File: src/rtl/mem_access_unit_if.sv
// Data-memory bus between the MEM-stage access unit (master) and the memory (slave).
interface mem_access_unit_if;
  logic        bus_req;
  logic        bus_we;
  logic [31:0] bus_addr;
  logic [3:0]  bus_wstrb;
  logic [31:0] bus_wdata;
  logic        bus_ack;
  logic [31:0] bus_rdata;
  logic        bus_err;

  modport master (
    output bus_req, bus_we, bus_addr, bus_wstrb, bus_wdata, bus_err,
    input  bus_ack, bus_rdata
  );

  modport slave (
    input  bus_req, bus_we, bus_addr, bus_wstrb, bus_wdata, bus_err,
    output bus_ack, bus_rdata
  );
endinterface

File: src/rtl/mem_access_unit.sv
// MEM-stage data-memory controller: req/ack bus transaction with pipeline stall and load extension.
// Optional request timeout enabled by defining MEM_TIMEOUT_EN.
module mem_access_unit #(
  parameter int unsigned TIMEOUT_CYCLES = 255
) (
  input  logic                     clk,
  input  logic                     rst,
  input  logic [2:0]               dmu_mode,
  input  logic                     dmwe,
  input  logic                     dmrd,
  input  logic [31:0]              dm_addr,
  input  logic [31:0]              dm_data,
  output logic [31:0]              ld_data,
  output logic                     ld_valid,
  output logic                     mem_stall,
  output logic                     misalign,
  mem_access_unit_if.master        bus
);

  typedef enum logic [1:0] {IDLE, WAIT, DONE} state_t;

  state_t      state;
  logic [2:0]  mode_p1;
  logic [1:0]  off_p1;
  logic        legal;
  logic        aligned;
  logic        access;
  logic        start;

`ifdef MEM_TIMEOUT_EN
  localparam int CNT_W = $clog2(TIMEOUT_CYCLES + 1);
  logic [CNT_W-1:0] cnt;
`endif

  function automatic logic [3:0] store_strb(input logic [2:0] mode, input logic [1:0] off);
    case (mode[1:0])
      2'b00:   return 4'b0001 << off;
      2'b01:   return 4'b0011 << off;
      default: return 4'b1111;
    endcase
  endfunction

  function automatic logic [31:0] store_data(input logic [2:0] mode, input logic [31:0] data);
    case (mode[1:0])
      2'b00:   return {4{data[7:0]}};
      2'b01:   return {2{data[15:0]}};
      default: return data;
    endcase
  endfunction

  function automatic logic [31:0] load_extend(input logic [2:0] mode, input logic [1:0] off,
                                              input logic [31:0] word);
    logic [31:0]        sh;
    logic signed [7:0]  b;
    logic signed [15:0] h;
    sh = word >> {off, 3'b000};
    b  = sh[7:0];
    h  = sh[15:0];
    case (mode)
      3'b000:  return 32'(b);
      3'b001:  return 32'(h);
      3'b100:  return {24'b0, sh[7:0]};
      3'b101:  return {16'b0, sh[15:0]};
      default: return word;
    endcase
  endfunction

  always_comb begin
    legal = dmu_mode inside {3'b000, 3'b001, 3'b010, 3'b100, 3'b101};
    case (dmu_mode[1:0])
      2'b01:   aligned = ~dm_addr[0];
      2'b10:   aligned = (dm_addr[1:0] == 2'b00);
      default: aligned = 1'b1;
    endcase
    access    = dmrd | dmwe;
    start     = ~rst & (state == IDLE) & access & legal & aligned;
    misalign  = ~rst & (state == IDLE) & access & legal & ~aligned;
    mem_stall = (state == WAIT) | start;
  end

`ifndef MEM_TIMEOUT_EN
  assign bus.bus_err = 1'b0;
`endif

  always_ff @(posedge clk) begin
    if (rst) begin
      state         <= IDLE;
      bus.bus_req   <= 1'b0;
      bus.bus_we    <= 1'b0;
      bus.bus_wstrb <= 4'b0;
      bus.bus_addr  <= 32'b0;
      bus.bus_wdata <= 32'b0;
      ld_valid      <= 1'b0;
      ld_data       <= 32'b0;
      mode_p1       <= 3'b0;
      off_p1        <= 2'b0;
`ifdef MEM_TIMEOUT_EN
      bus.bus_err   <= 1'b0;
      cnt           <= '0;
`endif
    end else begin
      ld_valid <= 1'b0;
`ifdef MEM_TIMEOUT_EN
      bus.bus_err <= 1'b0;
`endif
      case (state)
        // IDLE -> WAIT: latch the request attributes (store wins when both are set)
        IDLE: begin
          if (start) begin
            bus.bus_addr  <= {dm_addr[31:2], 2'b00};
            bus.bus_we    <= dmwe;
            bus.bus_wstrb <= dmwe ? store_strb(dmu_mode, dm_addr[1:0]) : 4'b0;
            bus.bus_wdata <= dmwe ? store_data(dmu_mode, dm_data) : 32'b0;
            bus.bus_req   <= 1'b1;
            mode_p1       <= dmu_mode;
            off_p1        <= dm_addr[1:0];
            state         <= WAIT;
`ifdef MEM_TIMEOUT_EN
            cnt           <= '0;
`endif
          end
        end
        // WAIT -> DONE: capture the extended load word on ack
        WAIT: begin
          if (bus.bus_ack) begin
            bus.bus_req <= 1'b0;
            ld_valid    <= ~bus.bus_we;
            ld_data     <= bus.bus_we ? 32'b0 : load_extend(mode_p1, off_p1, bus.bus_rdata);
            state       <= DONE;
          end
`ifdef MEM_TIMEOUT_EN
          else if (cnt == CNT_W'(TIMEOUT_CYCLES - 1)) begin
            bus.bus_req <= 1'b0;
            bus.bus_err <= 1'b1;
            ld_valid    <= ~bus.bus_we;
            ld_data     <= 32'b0;
            state       <= DONE;
          end else begin
            cnt <= cnt + 1'b1;
          end
`endif
        end
        // DONE -> IDLE unconditionally so the frozen EX/MEM instruction is not replayed
        DONE: begin
          ld_data <= 32'b0;
          state   <= IDLE;
        end
        default: state <= IDLE;
      endcase
    end
  end

endmodule

File: src/flat_wrapper.sv
// flat-port wrapper written by rule: the top's interface ports become plain ports
module mem_access_unit_flat 
#(
  parameter int unsigned TIMEOUT_CYCLES = 255
)
  (clk, rst, dmu_mode, dmwe, dmrd, dm_addr, dm_data, ld_data, ld_valid, mem_stall, misalign, bus_bus_req, bus_bus_we, bus_bus_addr, bus_bus_wstrb, bus_bus_wdata, bus_bus_err, bus_bus_ack, bus_bus_rdata);
  mem_access_unit_if bus_i ();
  input  logic clk;
  input  logic rst;
  input  logic [2:0] dmu_mode;
  input  logic dmwe;
  input  logic dmrd;
  input  logic [31:0] dm_addr;
  input  logic [31:0] dm_data;
  output logic [31:0] ld_data;
  output logic ld_valid;
  output logic mem_stall;
  output logic misalign;
  output wire logic [$bits(bus_i.bus_req)-1:0] bus_bus_req;
  output wire logic [$bits(bus_i.bus_we)-1:0] bus_bus_we;
  output wire logic [$bits(bus_i.bus_addr)-1:0] bus_bus_addr;
  output wire logic [$bits(bus_i.bus_wstrb)-1:0] bus_bus_wstrb;
  output wire logic [$bits(bus_i.bus_wdata)-1:0] bus_bus_wdata;
  output wire logic [$bits(bus_i.bus_err)-1:0] bus_bus_err;
  input wire logic [$bits(bus_i.bus_ack)-1:0] bus_bus_ack;
  input wire logic [$bits(bus_i.bus_rdata)-1:0] bus_bus_rdata;
  assign bus_bus_req = bus_i.bus_req;
  assign bus_bus_we = bus_i.bus_we;
  assign bus_bus_addr = bus_i.bus_addr;
  assign bus_bus_wstrb = bus_i.bus_wstrb;
  assign bus_bus_wdata = bus_i.bus_wdata;
  assign bus_bus_err = bus_i.bus_err;
  assign bus_i.bus_ack = bus_bus_ack;
  assign bus_i.bus_rdata = bus_bus_rdata;
  mem_access_unit #(.TIMEOUT_CYCLES(TIMEOUT_CYCLES)) u_core (.clk(clk), .rst(rst), .dmu_mode(dmu_mode), .dmwe(dmwe), .dmrd(dmrd), .dm_addr(dm_addr), .dm_data(dm_data), .ld_data(ld_data), .ld_valid(ld_valid), .mem_stall(mem_stall), .misalign(misalign), .bus(bus_i));
endmodule
File: config.mk
export PLATFORM = ihp-sg13g2
export DESIGN_NAME = mem_access_unit_flat
export DESIGN_NICKNAME = d
export VERILOG_FILES = /design/src/rtl/mem_access_unit_if.sv /design/src/rtl/mem_access_unit.sv /design/src/flat_wrapper.sv
export SDC_FILE = /design/constraint.sdc
export NUM_CORES = 1
export LEC_CHECK = 0
export BUFFER_PORTS_ARGS = -buffer_cell sg13g2_buf_1
export CORE_AREA = 35 35 155 218
export CTS_BUF_LIST = sg13g2_buf_2
export DETAILED_ROUTE_END_ITERATION = 12
export DIE_AREA = 0 0 190 253
export GPL_TIMING_DRIVEN = 0
export PLACE_DENSITY_LB_ADDON = 0.2
export SLEW_MARGIN = 20
export SYNTH_ARGS = -nofsm -noshare
export SYNTH_HDL_FRONTEND = slang
export SYNTH_SLANG_ARGS = --single-unit
File: constraint.sdc
create_clock -name clk -period 1.63 [get_ports clk]
set_input_delay 0.163 -clock clk [delete_from_list [all_inputs] [get_ports clk]]
set_output_delay 0.163 -clock clk [all_outputs]
set_load 0.005 [all_outputs]
File: ihp-sg13g2_excerpts/config.mk
# From ihp-sg13g2/config.mk (excerpt)
# A value set with ?= is a default, which the design's own settings replace.
export DONT_USE_CELLS += \
sg13g2_lgcp_1 \
sg13g2_sighold \
sg13g2_slgcp_1 \
sg13g2_dfrbp_2
export IO_PLACER_V ?= Metal2
export IO_PLACER_H ?= Metal3
export CORE_MARGIN ?= 17.5
export PLACE_DENSITY ?= 0.65
export MIN_ROUTING_LAYER    ?= Metal2
export MAX_ROUTING_LAYER    ?= Metal5
File: ihp-sg13g2_excerpts/tech.lef
# From ihp-sg13g2/lef/sg13g2_tech.lef (excerpt)
LAYER Metal2
  TYPE ROUTING ;
  DIRECTION VERTICAL ;
  PITCH 0.48 ;
  WIDTH 0.20 ;
END Metal2
LAYER Metal3
  TYPE ROUTING ;
  DIRECTION HORIZONTAL ;
  PITCH 0.42 ;
  WIDTH 0.20 ;
END Metal3
LAYER Metal4
  TYPE ROUTING ;
  DIRECTION VERTICAL ;
  PITCH 0.48 ;
  WIDTH 0.20 ;
END Metal4
LAYER Metal5
  TYPE ROUTING ;
  DIRECTION HORIZONTAL ;
  PITCH 0.42 ;
  WIDTH 0.20 ;
END Metal5
# From ihp-sg13g2/lef/sg13g2_stdcell.lef (excerpt)
SITE CoreSite
  CLASS CORE ;
  SIZE 0.48 BY 3.78 ;
END CoreSite
File: ihp-sg13g2_excerpts/setRC.tcl
# From ihp-sg13g2/setRC.tcl (excerpt)
# Resistance in kohm and capacitance in pF, per um of wire. Final timing uses extracted values instead.
set_layer_rc -layer Metal2 -resistance 2.53519E-03 -capacitance 1.69121E-04
set_layer_rc -layer Metal3 -resistance 1.54329E-03 -capacitance 1.82832E-04
set_layer_rc -layer Metal4 -resistance 6.31424E-04 -capacitance 1.66454E-04
set_layer_rc -layer Metal5 -resistance 6.84051E-04 -capacitance 8.57431E-05
set_wire_rc -signal -resistance 2.07259E-03 -capacitance 1.73072E-04
set_wire_rc -clock -resistance 2.48603E-03 -capacitance 1.44812E-04
File: ihp-sg13g2_excerpts/cells.lib
/* Excerpt of the cell library that the flow read, with its values unchanged. Cells: for some kinds
   of gate, the type with the most instances after synthesis of the first run. It also covers part
   of the worst setup path after synthesis of the first run. Delay tables are given for some arcs of
   that path. Further tables are examples, with their first few index points only. Everything else
   is left out. */
/* ihp-sg13g2/lib/sg13g2_stdcell_typ_1p20V_25C.lib */
library (sg13g2_stdcell_typ_1p20V_25C) {
  delay_model : table_lookup;
  capacitive_load_unit (1,pf);
  leakage_power_unit : "1pW";
  time_unit : "1ns";
  voltage_unit : "1V";
  nom_temperature : 25;
  nom_voltage : 1.2;
  operating_conditions (sg13g2_stdcell_typ_1p20V_25C) {
    process : 1;
    temperature : 25;
    voltage : 1.2;
  }
  lu_table_template (TIMING_DELAY_7x7ds1) {
    variable_1 : input_net_transition;
    variable_2 : total_output_net_capacitance;
  }
  power_lut_template (passive_POWER_7x1ds1) {
    variable_1 : input_transition_time;
  }
  cell (sg13g2_a21oi_1) {
    area : 9.072;
    cell_leakage_power : 114.477;
    pin (Y) {
      direction : "output";
      function : "!((A1*A2)+B1)";
    }
    pin (A1) {
      direction : "input";
      capacitance : 0.00301392;
      rise_capacitance : 0.00298592;
      fall_capacitance : 0.00304192;
    }
    pin (A2) {
      direction : "input";
      capacitance : 0.00304949;
      rise_capacitance : 0.00309582;
      fall_capacitance : 0.00300316;
    }
    pin (B1) {
      direction : "input";
      capacitance : 0.00287829;
      rise_capacitance : 0.0029488;
      fall_capacitance : 0.00280779;
    }
  }
  cell (sg13g2_buf_8) {
    area : 23.5872;
    pin (X) {
      direction : "output";
      function : "A";
      timing () {
        related_pin : "A";
        timing_sense : positive_unate;
        timing_type : combinational;
        cell_fall (TIMING_DELAY_7x7ds1) {
          index_1 ("0.0186, 0.0966, 0.174, 0.3294, 0.6408, 1.263, 2.5074");
          index_2 ("0.001, 0.1872, 0.312, 0.5184, 0.864, 1.44, 2.4");
          values ( \
            "0.0630408, 0.128584, 0.164302, 0.222447, 0.319423, 0.480942, 0.749679", \
            "0.100198, 0.166951, 0.202729, 0.260967, 0.357986, 0.519298, 0.787991", \
            "0.124937, 0.193854, 0.229647, 0.287936, 0.384826, 0.546217, 0.814808", \
            "0.160674, 0.234479, 0.270332, 0.328381, 0.425315, 0.58644, 0.855168", \
            "0.209615, 0.292884, 0.329405, 0.386781, 0.483137, 0.643491, 0.912004", \
            "0.270826, 0.368124, 0.405768, 0.465241, 0.5607, 0.720198, 0.98756", \
            "0.347584, 0.465706, 0.509064, 0.569767, 0.666411, 0.82741, 1.09411" \
          );
        }
      }
    }
    pin (A) {
      direction : "input";
      capacitance : 0.00856578;
      rise_capacitance : 0.00870885;
      fall_capacitance : 0.00842272;
    }
  }
  cell (sg13g2_dfrbpq_1) {
    area : 48.9888;
    cell_leakage_power : 510.516;
    pin (Q) {
      direction : "output";
      function : "IQ";
    }
    pin (CLK) {
      direction : "input";
      capacitance : 0.00276968;
      rise_capacitance : 0.00296935;
      fall_capacitance : 0.00253673;
      internal_power () {
        rise_power (passive_POWER_7x1ds1) {
          index_1 ("0.0186, 0.0966, 0.174");
          values ( \
            "0.0110468, 0.0106605, 0.0106869" \
          );
        }
      }
    }
    pin (D) {
      direction : "input";
      capacitance : 0.00141962;
      rise_capacitance : 0.00140953;
      fall_capacitance : 0.00142972;
    }
    pin (RESET_B) {
      direction : "input";
      capacitance : 0.00508666;
      rise_capacitance : 0.00509659;
      fall_capacitance : 0.00507838;
    }
    ff (IQ,IQN) {
      clear : "RESET_B'";
      clocked_on : "CLK";
      next_state : "D";
    }
  }
  cell (sg13g2_mux2_1) {
    area : 18.144;
    cell_leakage_power : 246.339;
    pin (X) {
      direction : "output";
      function : "(!S*A0)+(S*A1)";
    }
    pin (A0) {
      direction : "input";
      capacitance : 0.00278055;
      rise_capacitance : 0.00282301;
      fall_capacitance : 0.00273808;
    }
    pin (A1) {
      direction : "input";
      capacitance : 0.00288461;
      rise_capacitance : 0.0029269;
      fall_capacitance : 0.00284232;
    }
    pin (S) {
      direction : "input";
      capacitance : 0.00505031;
      rise_capacitance : 0.00509659;
      fall_capacitance : 0.00500403;
    }
  }
  cell (sg13g2_nand2_1) {
    area : 7.2576;
    pin (Y) {
      direction : "output";
      function : "!(A*B)";
      timing () {
        related_pin : "A";
        timing_sense : negative_unate;
        timing_type : combinational;
        cell_rise (TIMING_DELAY_7x7ds1) {
          index_1 ("0.0186, 0.0966, 0.174, 0.3294, 0.6408, 1.263, 2.5074");
          index_2 ("0.001, 0.0234, 0.039, 0.0648, 0.108, 0.18, 0.3");
          values ( \
            "0.022718, 0.0868603, 0.130096, 0.20142, 0.320847, 0.520133, 0.85146", \
            "0.0437056, 0.129513, 0.174291, 0.246105, 0.365471, 0.565524, 0.89649", \
            "0.0541793, 0.163308, 0.213434, 0.287968, 0.407899, 0.606988, 0.938816", \
            "0.0673349, 0.215685, 0.278617, 0.36541, 0.493274, 0.695091, 1.0268", \
            "0.0822709, 0.29173, 0.37664, 0.49014, 0.644312, 0.865312, 1.20561", \
            "0.0964593, 0.388683, 0.511224, 0.665425, 0.871485, 1.1448, 1.53076", \
            "0.10454, 0.507495, 0.681373, 0.905076, 1.19194, 1.56387, 2.05647" \
          );
        }
      }
    }
    pin (A) {
      direction : "input";
      capacitance : 0.00288593;
      rise_capacitance : 0.00292764;
      fall_capacitance : 0.00284422;
    }
    pin (B) {
      direction : "input";
      capacitance : 0.00297812;
      rise_capacitance : 0.00309603;
      fall_capacitance : 0.0028602;
    }
  }
  cell (sg13g2_o21ai_1) {
    area : 9.072;
    cell_leakage_power : 126.64;
    pin (Y) {
      direction : "output";
      function : "!((A1+A2)*B1)";
    }
    pin (A1) {
      direction : "input";
      capacitance : 0.00337155;
      rise_capacitance : 0.00346418;
      fall_capacitance : 0.00327892;
    }
    pin (A2) {
      direction : "input";
      capacitance : 0.0033406;
      rise_capacitance : 0.00352754;
      fall_capacitance : 0.00315366;
    }
    pin (B1) {
      direction : "input";
      capacitance : 0.00320963;
      rise_capacitance : 0.00329962;
      fall_capacitance : 0.00311964;
    }
  }
  cell (sg13g2_or2_1) {
    area : 9.072;
    pin (X) {
      direction : "output";
      function : "(A+B)";
      timing () {
        related_pin : "B";
        timing_sense : positive_unate;
        timing_type : combinational;
        cell_fall (TIMING_DELAY_7x7ds1) {
          index_1 ("0.0186, 0.0966, 0.174, 0.3294, 0.6408, 1.263, 2.5074");
          index_2 ("0.001, 0.0234, 0.039, 0.0648, 0.108, 0.18, 0.3");
          values ( \
            "0.0860163, 0.150795, 0.186651, 0.244755, 0.340859, 0.500857, 0.767174", \
            "0.117977, 0.183621, 0.219802, 0.277703, 0.373874, 0.533891, 0.800031", \
            "0.140645, 0.207804, 0.244218, 0.302437, 0.398807, 0.558768, 0.825166", \
            "0.173712, 0.24389, 0.280525, 0.338969, 0.435678, 0.595908, 0.862273", \
            "0.219241, 0.296161, 0.333912, 0.39195, 0.488291, 0.648049, 0.914875", \
            "0.278542, 0.368128, 0.406942, 0.465618, 0.561354, 0.720658, 0.987016", \
            "0.355177, 0.464747, 0.507278, 0.568846, 0.667107, 0.827075, 1.09223" \
          );
        }
      }
    }
    pin (A) {
      direction : "input";
      capacitance : 0.00246875;
      rise_capacitance : 0.0024593;
      fall_capacitance : 0.00247819;
    }
    pin (B) {
      direction : "input";
      capacitance : 0.00229712;
      rise_capacitance : 0.00234896;
      fall_capacitance : 0.00224527;
    }
  }
}
## The excerpt's cells in the synthesized netlist of the first run

Cells by type:

| library cell | number | total area (um^2) |
|---|---|---|
| dfrbpq_1 | 108 | 5290.8 |
| o21ai_1 | 73 | 662.3 |
| mux2_1 | 67 | 1215.6 |
| a21oi_1 | 44 | 399.2 |
| nand2_1 | 43 | 312.1 |
| buf_8 | 9 | 212.3 |
| or2_1 | 4 | 36.3 |
| other types (26) | 255 | 2443.3 |
| total | 603 | 10571.8 |

## Cell delays on the worst setup path before layout of the first run

No wires, ideal clock.

- Path kind: input port to flip-flop
- Input arrival: 0.1630 ns

Arcs:

| library cell | pins | transitions | slew at the input (ns) | load capacitance (pF) | arc delay (ns) | output arrival (ns) |
|---|---|---|---|---|---|---|
| buf_8 | A to X | fall to fall | 0.0000 | 0.0267 | 0.0632 | 0.2262 |
| or2_1 | B to X | fall to fall | 0.0249 | 0.0036 | 0.0960 | 0.3222 |
| buf_4 | A to X | fall to fall | 0.0299 | 0.0140 | 0.0769 | 0.3991 |
| or3_1 | B to X | fall to fall | 0.0262 | 0.0076 | 0.1530 | 0.5521 |
| or4_1 | A to X | fall to fall | 0.0484 | 0.0036 | 0.2062 | 0.7583 |
| buf_4 | A to X | fall to fall | 0.0439 | 0.0255 | 0.0916 | 0.8499 |
| buf_8 | A to X | fall to fall | 0.0350 | 0.0284 | 0.0805 | 0.9305 |
| nand2_1 | A to Y | fall to rise | 0.0267 | 0.0014 | 0.0261 | 0.9566 |

- Data arrival time: 0.9566 ns
- Data required time: 1.5103 ns
- Path slack: 0.5537 ns

==> reports/qor.csv, run 1 <==
metric,value,unit
"commonest non-fill, non-tap cell in the layout",buf_1,
slowest library cell on the worst path,dfrbpq_2,
Horiz. Die Dim,190,um
Max Cap Viol,0,
DP Area,13100,um2
Fin Clk Skew,14.1,ps
number of stages on the worst setup path,9,
worst setup slack after layout,105,ps
crit-path cells,"nor3_2, and3_1, nand2_2, buf_8, buf_16, buf_16, buf_16, a21oi_2, buf_2",
peak supply drop,4.73,mV
CTS Root Cell,buf_2,
fraction of layout instances using a drive strength above 1,6.61,%
Worst Max-Slew Pin Slew,388,ps
cell count after synthesis,603,
CP peak stage delay,220,ps
gpl congestion,0.579,
fmax,0.656,GHz
cts bufs inserted,17,
Reg2Reg Depth,10,
final WL,31800,um
failing checks,fanout limit,
type of the worst setup path,reg -> out,
Die H,253,um
min-delay src,bus_bus_rdata[5],
drt wl/cell,30.5,um
H-tree Lvls,4,
PwrDens,372,nW/um2
Slew Limit Fails,0,
GRT Total Usage,8.50,%
outcome,finished with violations,
critical path arrival,1360,ps
drc violations,0,
largest net degree at the start of global routing,17,
core area,21200,um2
initial core utilization,49.8,%
initial DRC count,422,
Mapped Area,10600,um2
Synth area leader,dfrbpq_1,
final non-filler cell area,14400,um2
diodes inserted,0,
syn_area_per_cell,17.5,um2
Syn. warnings,1,
clock-pin transition on the worst setup and hold timing paths,90,ps
Top Family by Delay on Critical Path,buffers and inverters,
Slew HR,84.5,%
RSZ-0062 raised after global routing,yes,
max-fanout violation count,1,
top cell type's share of synthesized area,50.0,%
n_taps,0,
# port buffers,200,
router iterations before antenna repair,5,
clk sinks,108,
CTS max path bufs,2,
R2R setup slack,140,ps
I/O Pins,210,
number of global-route vias before repair,5768,
ANT nets after route,0,
first-pass GRT wire length,44800,um
gr ovfl total,0,
Hold WC Path Type,in -> reg,
Yosys reg bits,108,
"most used cell, CP",buf_16,
critical path startpoint category,register,
initial antenna violation count,0,
Hold Path Depth,3,
TritonCTS clock tree,done,
vias after detailed routing,5893,
final hold slack,39.8,ps
post-synth cell types,33,
DR vias/cell,5.64,
nets,1146,
hold endpoint,u_core.ld_data[5]$_SDFFE_PP0P_,
Crit path buffers/inverters,5,
detailed placement HPWL,25700,um
register area share after synthesis,50.0,%
"Hold Violations, Final",0,
LEAKAGE,510,nW
Final Critical Period,1530,ps
synth-to-layout area growth,35.9,%
reg2reg end,u_core.ld_data[29]$_SDFFE_PP0P_,
worst-skew pair later-pin latency,360,ps
"worst slack, placed",-333,ps
FP Rows,47,
Final setup viols,0,
FF-to-FF Start,u_core.off_p1[0]$_SDFFE_PP0P_,
Die ar.,48100,um2
WP data required,1470,ps
Crit Path Max Fanout,3,
kind of end point of the critical path,primary output,
Tcrit/Tclk final,93.6,%
"commonest non-fill, non-tap cells in the layout","buf_1, tiehi, dfrbpq_1",
synth top area cells,"dfrbpq_1, mux2_1, o21ai_1",
==> where the power goes <==
part / switching [mW] / internal [mW]
clock network: 0.562 / 0.213
logic: 0.424 / 0.416
registers: 0.0358 / 3.69
total: 1.02 / 4.32
==> stage by stage <==
stage	setup TNS (ps)	instances	total power, mW	util [%]
4_1_cts	0	1016	5.33	65.8
3_3_place_gp	0	912	4.50	60.4
6_report	0	1044	5.34	67.7
5_1_grt	-32.5	1044	5.53	67.7
2_1_floorplan	0	712	4.25	-
3_5_place_dp	-3800	957	4.55	61.9
==> worst min-delay path, stage by stage <==
cell and delay (ps):
buf_1 50, o21ai_1 90, o21ai_1 60
==> sequential cells by signal (all words and copies together), names as in the netlist <==
signal,count
u_core.state,2
u_core.ld_valid,1
u_core.off_p1,2
u_core.bus.bus_we,1
u_core.bus.bus_addr,30
u_core.bus.bus_req,1
u_core.bus.bus_wdata,32
u_core.mode_p1,3
u_core.bus.bus_wstrb,4
u_core.ld_data,32
==> synthesized netlist by cell type <==
cell type and instances:
nor3_2 1, and3_1 2, inv_1 28, nand3b_1 2, nand2_2 2, nand3_1 21, or2_1 4, dfrbpq_1 108
buf_8 9, or4_1 3, buf_2 15, a21o_1 7, nand2b_2 1, nand4_1 17, tiehi 1, nor4_2 1
nor2b_1 42, nand2_1 43, a221oi_1 9, nand2b_1 10, mux2_1 67, a22oi_1 18, inv_4 1, o21ai_1 73
mux4_1 1, a21oi_2 1, tielo 1, buf_1 23, a21oi_1 44, nor2_1 11, and2_1 25, buf_4 11
or3_1 1
==> cell type report <==
cell class | count | area [um2]
buffer | 57 | 689
clock buffer | 17 | 154
clock inverter | 4 | 21.8
fill | 1066 | 6860
inverter | 29 | 163
multi-input combinational | 406 | 4430
sequential | 108 | 5290
tie | 111 | 806
timing repair buffer | 312 | 2810
==> layer usage <==
layer	up-vias	GRT usage, %	wire, um
Metal5	-	0	42
Metal4	6	0.107	1460
Metal3	209	13.1	13900
Metal2	2732	21.6	16400
Metal1	2946	-	-
==> worst max-delay path by stage <==
stage	from	slack, ps	end
after CTS	u_core.state[1]$_SDFFE_PP0P_	10	mem_stall
after detailed placement	dm_addr[1]	-330	mem_stall
after global routing	u_core.state[1]$_SDFFE_PP0P_	-30	mem_stall
after global placement	dm_addr[1]	320	mem_stall
final	u_core.state[1]$_SDFFE_PP0P_	100	mem_stall
after floorplan	rst	550	u_core.ld_data[20]$_SDFFE_PP0P_
==> logic make-up after synthesis <==
family / Yosys count / synth area share (%)
compound gates: 152 / 14.1
flops: 108 / 50.0
simple gates: 186 / 15.9
mux: 68 / 11.9
other cells: 2 / 0.137
buf+inv: 87 / 7.93
==> timing repair <==
item	4_1_cts	5_1_grt
endpoints found under the hold margin	34	16
pin swaps	2	4
gates resized for setup	11	7
setup buffers	5	12
hold buffers	34	16
endpoints found under the setup margin	14	17
(Power assumes the default switching activity.)
==> run 2: changes to the inputs <==
--- a/config.mk
+++ b/config.mk
@@ -11,7 +11,7 @@
 export DETAILED_ROUTE_END_ITERATION = 12
 export DIE_AREA = 0 0 190 253
 export GPL_TIMING_DRIVEN = 0
-export PLACE_DENSITY_LB_ADDON = 0.2
+export PLACE_DENSITY = 0.82
 export SLEW_MARGIN = 20
 export SYNTH_ARGS = -nofsm -noshare
 export SYNTH_HDL_FRONTEND = slang
==> constraint.sdc (replaced) <==
create_clock -name clk -period 1.63 [get_ports clk]
set_input_delay 0.163 -clock clk [delete_from_list [all_inputs] [get_ports clk]]
set_output_delay 0.163 -clock clk [all_outputs]
set_load 0.1 [all_outputs]
==> reports/qor.csv, run 2 (synthesis gave the netlist of run 1 again) <==
metric,value,unit,change
outcome,finished with violations,,
failing checks,fanout limit,,
ANT nets after route,0,,unchanged
DP Area,13100,um2,unchanged
Die ar.,48100,um2,unchanged
GRT Total Usage,8.63,%,+0.13 points
crit-path cells,"nor3_2, and3_2, nand2_2, buf_8, buf_16, buf_16, a21oi_2, buf_8",,
R2R setup slack,150,ps,about the same
drc violations,0,,unchanged
final non-filler cell area,14400,um2,+0.18%
final WL,32300,um,+1.5%
nets,1145,,-0.087%
Fin Clk Skew,15.4,ps,+1.24 ps
clk sinks,108,,unchanged
Reg2Reg Depth,8,,-2
Internal,4.33,mW,+0.24%
Tcrit/Tclk final,93.0,%,-0.57 points
peak supply drop,6.76,mV,+43%
n_taps,0,,unchanged
RSZ-0062 raised after global routing,yes,,
detailed placement HPWL,26300,um,+2.1%
initial core utilization,49.8,%,unchanged
drt wl/cell,31.0,um,+1.5%
initial antenna violation count,0,,unchanged
Slew Limit Fails,0,,unchanged
type of the worst setup path,reg -> out,,
Crit Path Max Fanout,5,,+2
sw frac,24.6,%,+5.5 points
max-fanout violation count,1,,unchanged
P_sw,1.42,mW,+39%
diodes inserted,0,,unchanged
FP Rows,47,,unchanged
CTS max path bufs,2,,unchanged
clock share of power,13.4,%,-1.1 points
fraction of layout instances using a drive strength above 1,6.90,%,+0.29 points
critical path startpoint category,register,,
Final setup viols,0,,unchanged
overall power,5.75,mW,+7.6%
fmax,0.660,GHz,+0.62%
PwrDens,399,nW/um2,+7.4%
synth-to-layout area growth,36.2,%,
I/O Pins,210,,unchanged
worst-skew pair later-pin latency,350,ps,about the same
CTS Root Cell,buf_2,,
largest net degree at the start of global routing,17,,unchanged
slowest library cell on the worst path,dfrbpq_2,,
DR vias/cell,5.58,,-1.1%
Top Registers,"u_core.bus.bus_wdata: 32 flops, u_core.ld_data: 32 flops, u_core.bus.bus_addr: 30 flops",,
Logic pwr share,21.7,%,+6.0 points
Horiz. Die Dim,190,um,unchanged
"Hold Violations, Final",0,,unchanged
Die H,253,um,unchanged
first-pass GRT wire length,45500,um,+1.5%
kind of end point of the critical path,primary output,,
CP peak stage delay,210,ps,about the same
power share of the sequential group,64.9,%,-4.9 points
gr ovfl total,0,,unchanged
router iterations before antenna repair,5,,unchanged
initial DRC count,365,,-14%
"commonest non-fill, non-tap cells in the layout","buf_1, tiehi, dfrbpq_1",,
cts bufs inserted,17,,unchanged
Hold WC Path Type,in -> reg,,
LEAKAGE,513,nW,+0.70%
Max Cap Viol,0,,unchanged
Slew HR,80.7,%,-3.8 points
final core utilization,67.8,%,+0.12 points
"commonest non-fill, non-tap cell in the layout",buf_1,,
# port buffers,200,,unchanged
gpl congestion,0.581,,+0.31%
vias after detailed routing,5822,,-1.2%
clock-pin transition on the worst setup and hold timing paths,80,ps,about the same
TritonCTS clock tree,done,,
critical path arrival,1350,ps,about the same
number of global-route vias before repair,5886,,+2.0%
Worst Max-Slew Pin Slew,483,ps,+94.4 ps
Final Critical Period,1520,ps,-9.37 ps
H-tree Lvls,4,,unchanged
Hold Path Depth,3,,unchanged
core area,21200,um2,unchanged
WP data required,1470,ps,about the same
-- run 2: final cells by class --
type / count / area (um2)
repair buffers: 311 / 2780
plain buffers: 57 / 735
clock inverters: 4 / 21.8
fillers: 1039 / 6840
inverters: 29 / 163
tie cells: 111 / 806
clock buffers: 17 / 154
multi-input cells: 406 / 4440
flip-flops and latches: 108 / 5290
-- run 2: critical path: cells and delay by family (launching register included) --
family,cells,cell delay [ps]
buffers and inverters,4,360
and+or+nand+nor,3,360
AOI/OAI and AO/OA,1,80
DFF,1,210
-- run 2: per-stage QoR --
step	instances	setup TNS, ps	setup slack, ps	hold WS (ps)
after global placement	912	0	96.2	270
final	1043	0	114	42.1
after floorplan	712	0	24.8	279
after CTS	1017	-17.4	-17.4	6.69
after detailed placement	957	-3380	-570	277
after global routing	1043	-44.7	-44.7	0.684
-- run 2: per-layer routing --
layer / routed length (um) / GRT usage, % / vias to the layer above
Metal1: - / - / 2948
Metal5: 7 / 0 / -
Metal3: 13600 / 13.0 / 210
Metal4: 1550 / 0.508 / 5
Metal2: 17100 / 22.0 / 2659
-- run 2: timing repair --
action / 4_1_cts / 5_1_grt
gates resized for setup: 22 / 10
endpoints found under the hold margin: 33 / 12
endpoints found under the setup margin: 3 / 24
pin swaps: 3 / 5
setup buffers: 7 / 15
hold buffers: 33 / 12
-- run 2: final timing paths --
path | end | startpoint
setup / recovery | mem_stall | u_core.state[1]$_SDFFE_PP0P_
hold / removal | u_core.ld_data[19]$_SDFFE_PP0P_ | bus_bus_rdata[19]
setup reg to reg | u_core.bus.bus_addr[23]$_SDFFE_PP0P_ | u_core.state[1]$_SDFFE_PP0P_
hold reg to reg | u_core.ld_data[0]$_SDFFE_PP0P_ | u_core.ld_data[0]$_SDFFE_PP0P_
-- run 2: power groups by stage --
stage               registers (mW)  logic, mW  clock network (mW)
floorplan                     4.18      0.460                   0
global placement              3.81       1.07                   0
detailed placement            3.82       1.12                   0
CTS                           3.73       1.21               0.795
global route                  3.73       1.32               0.877
finish                        3.73       1.25               0.768
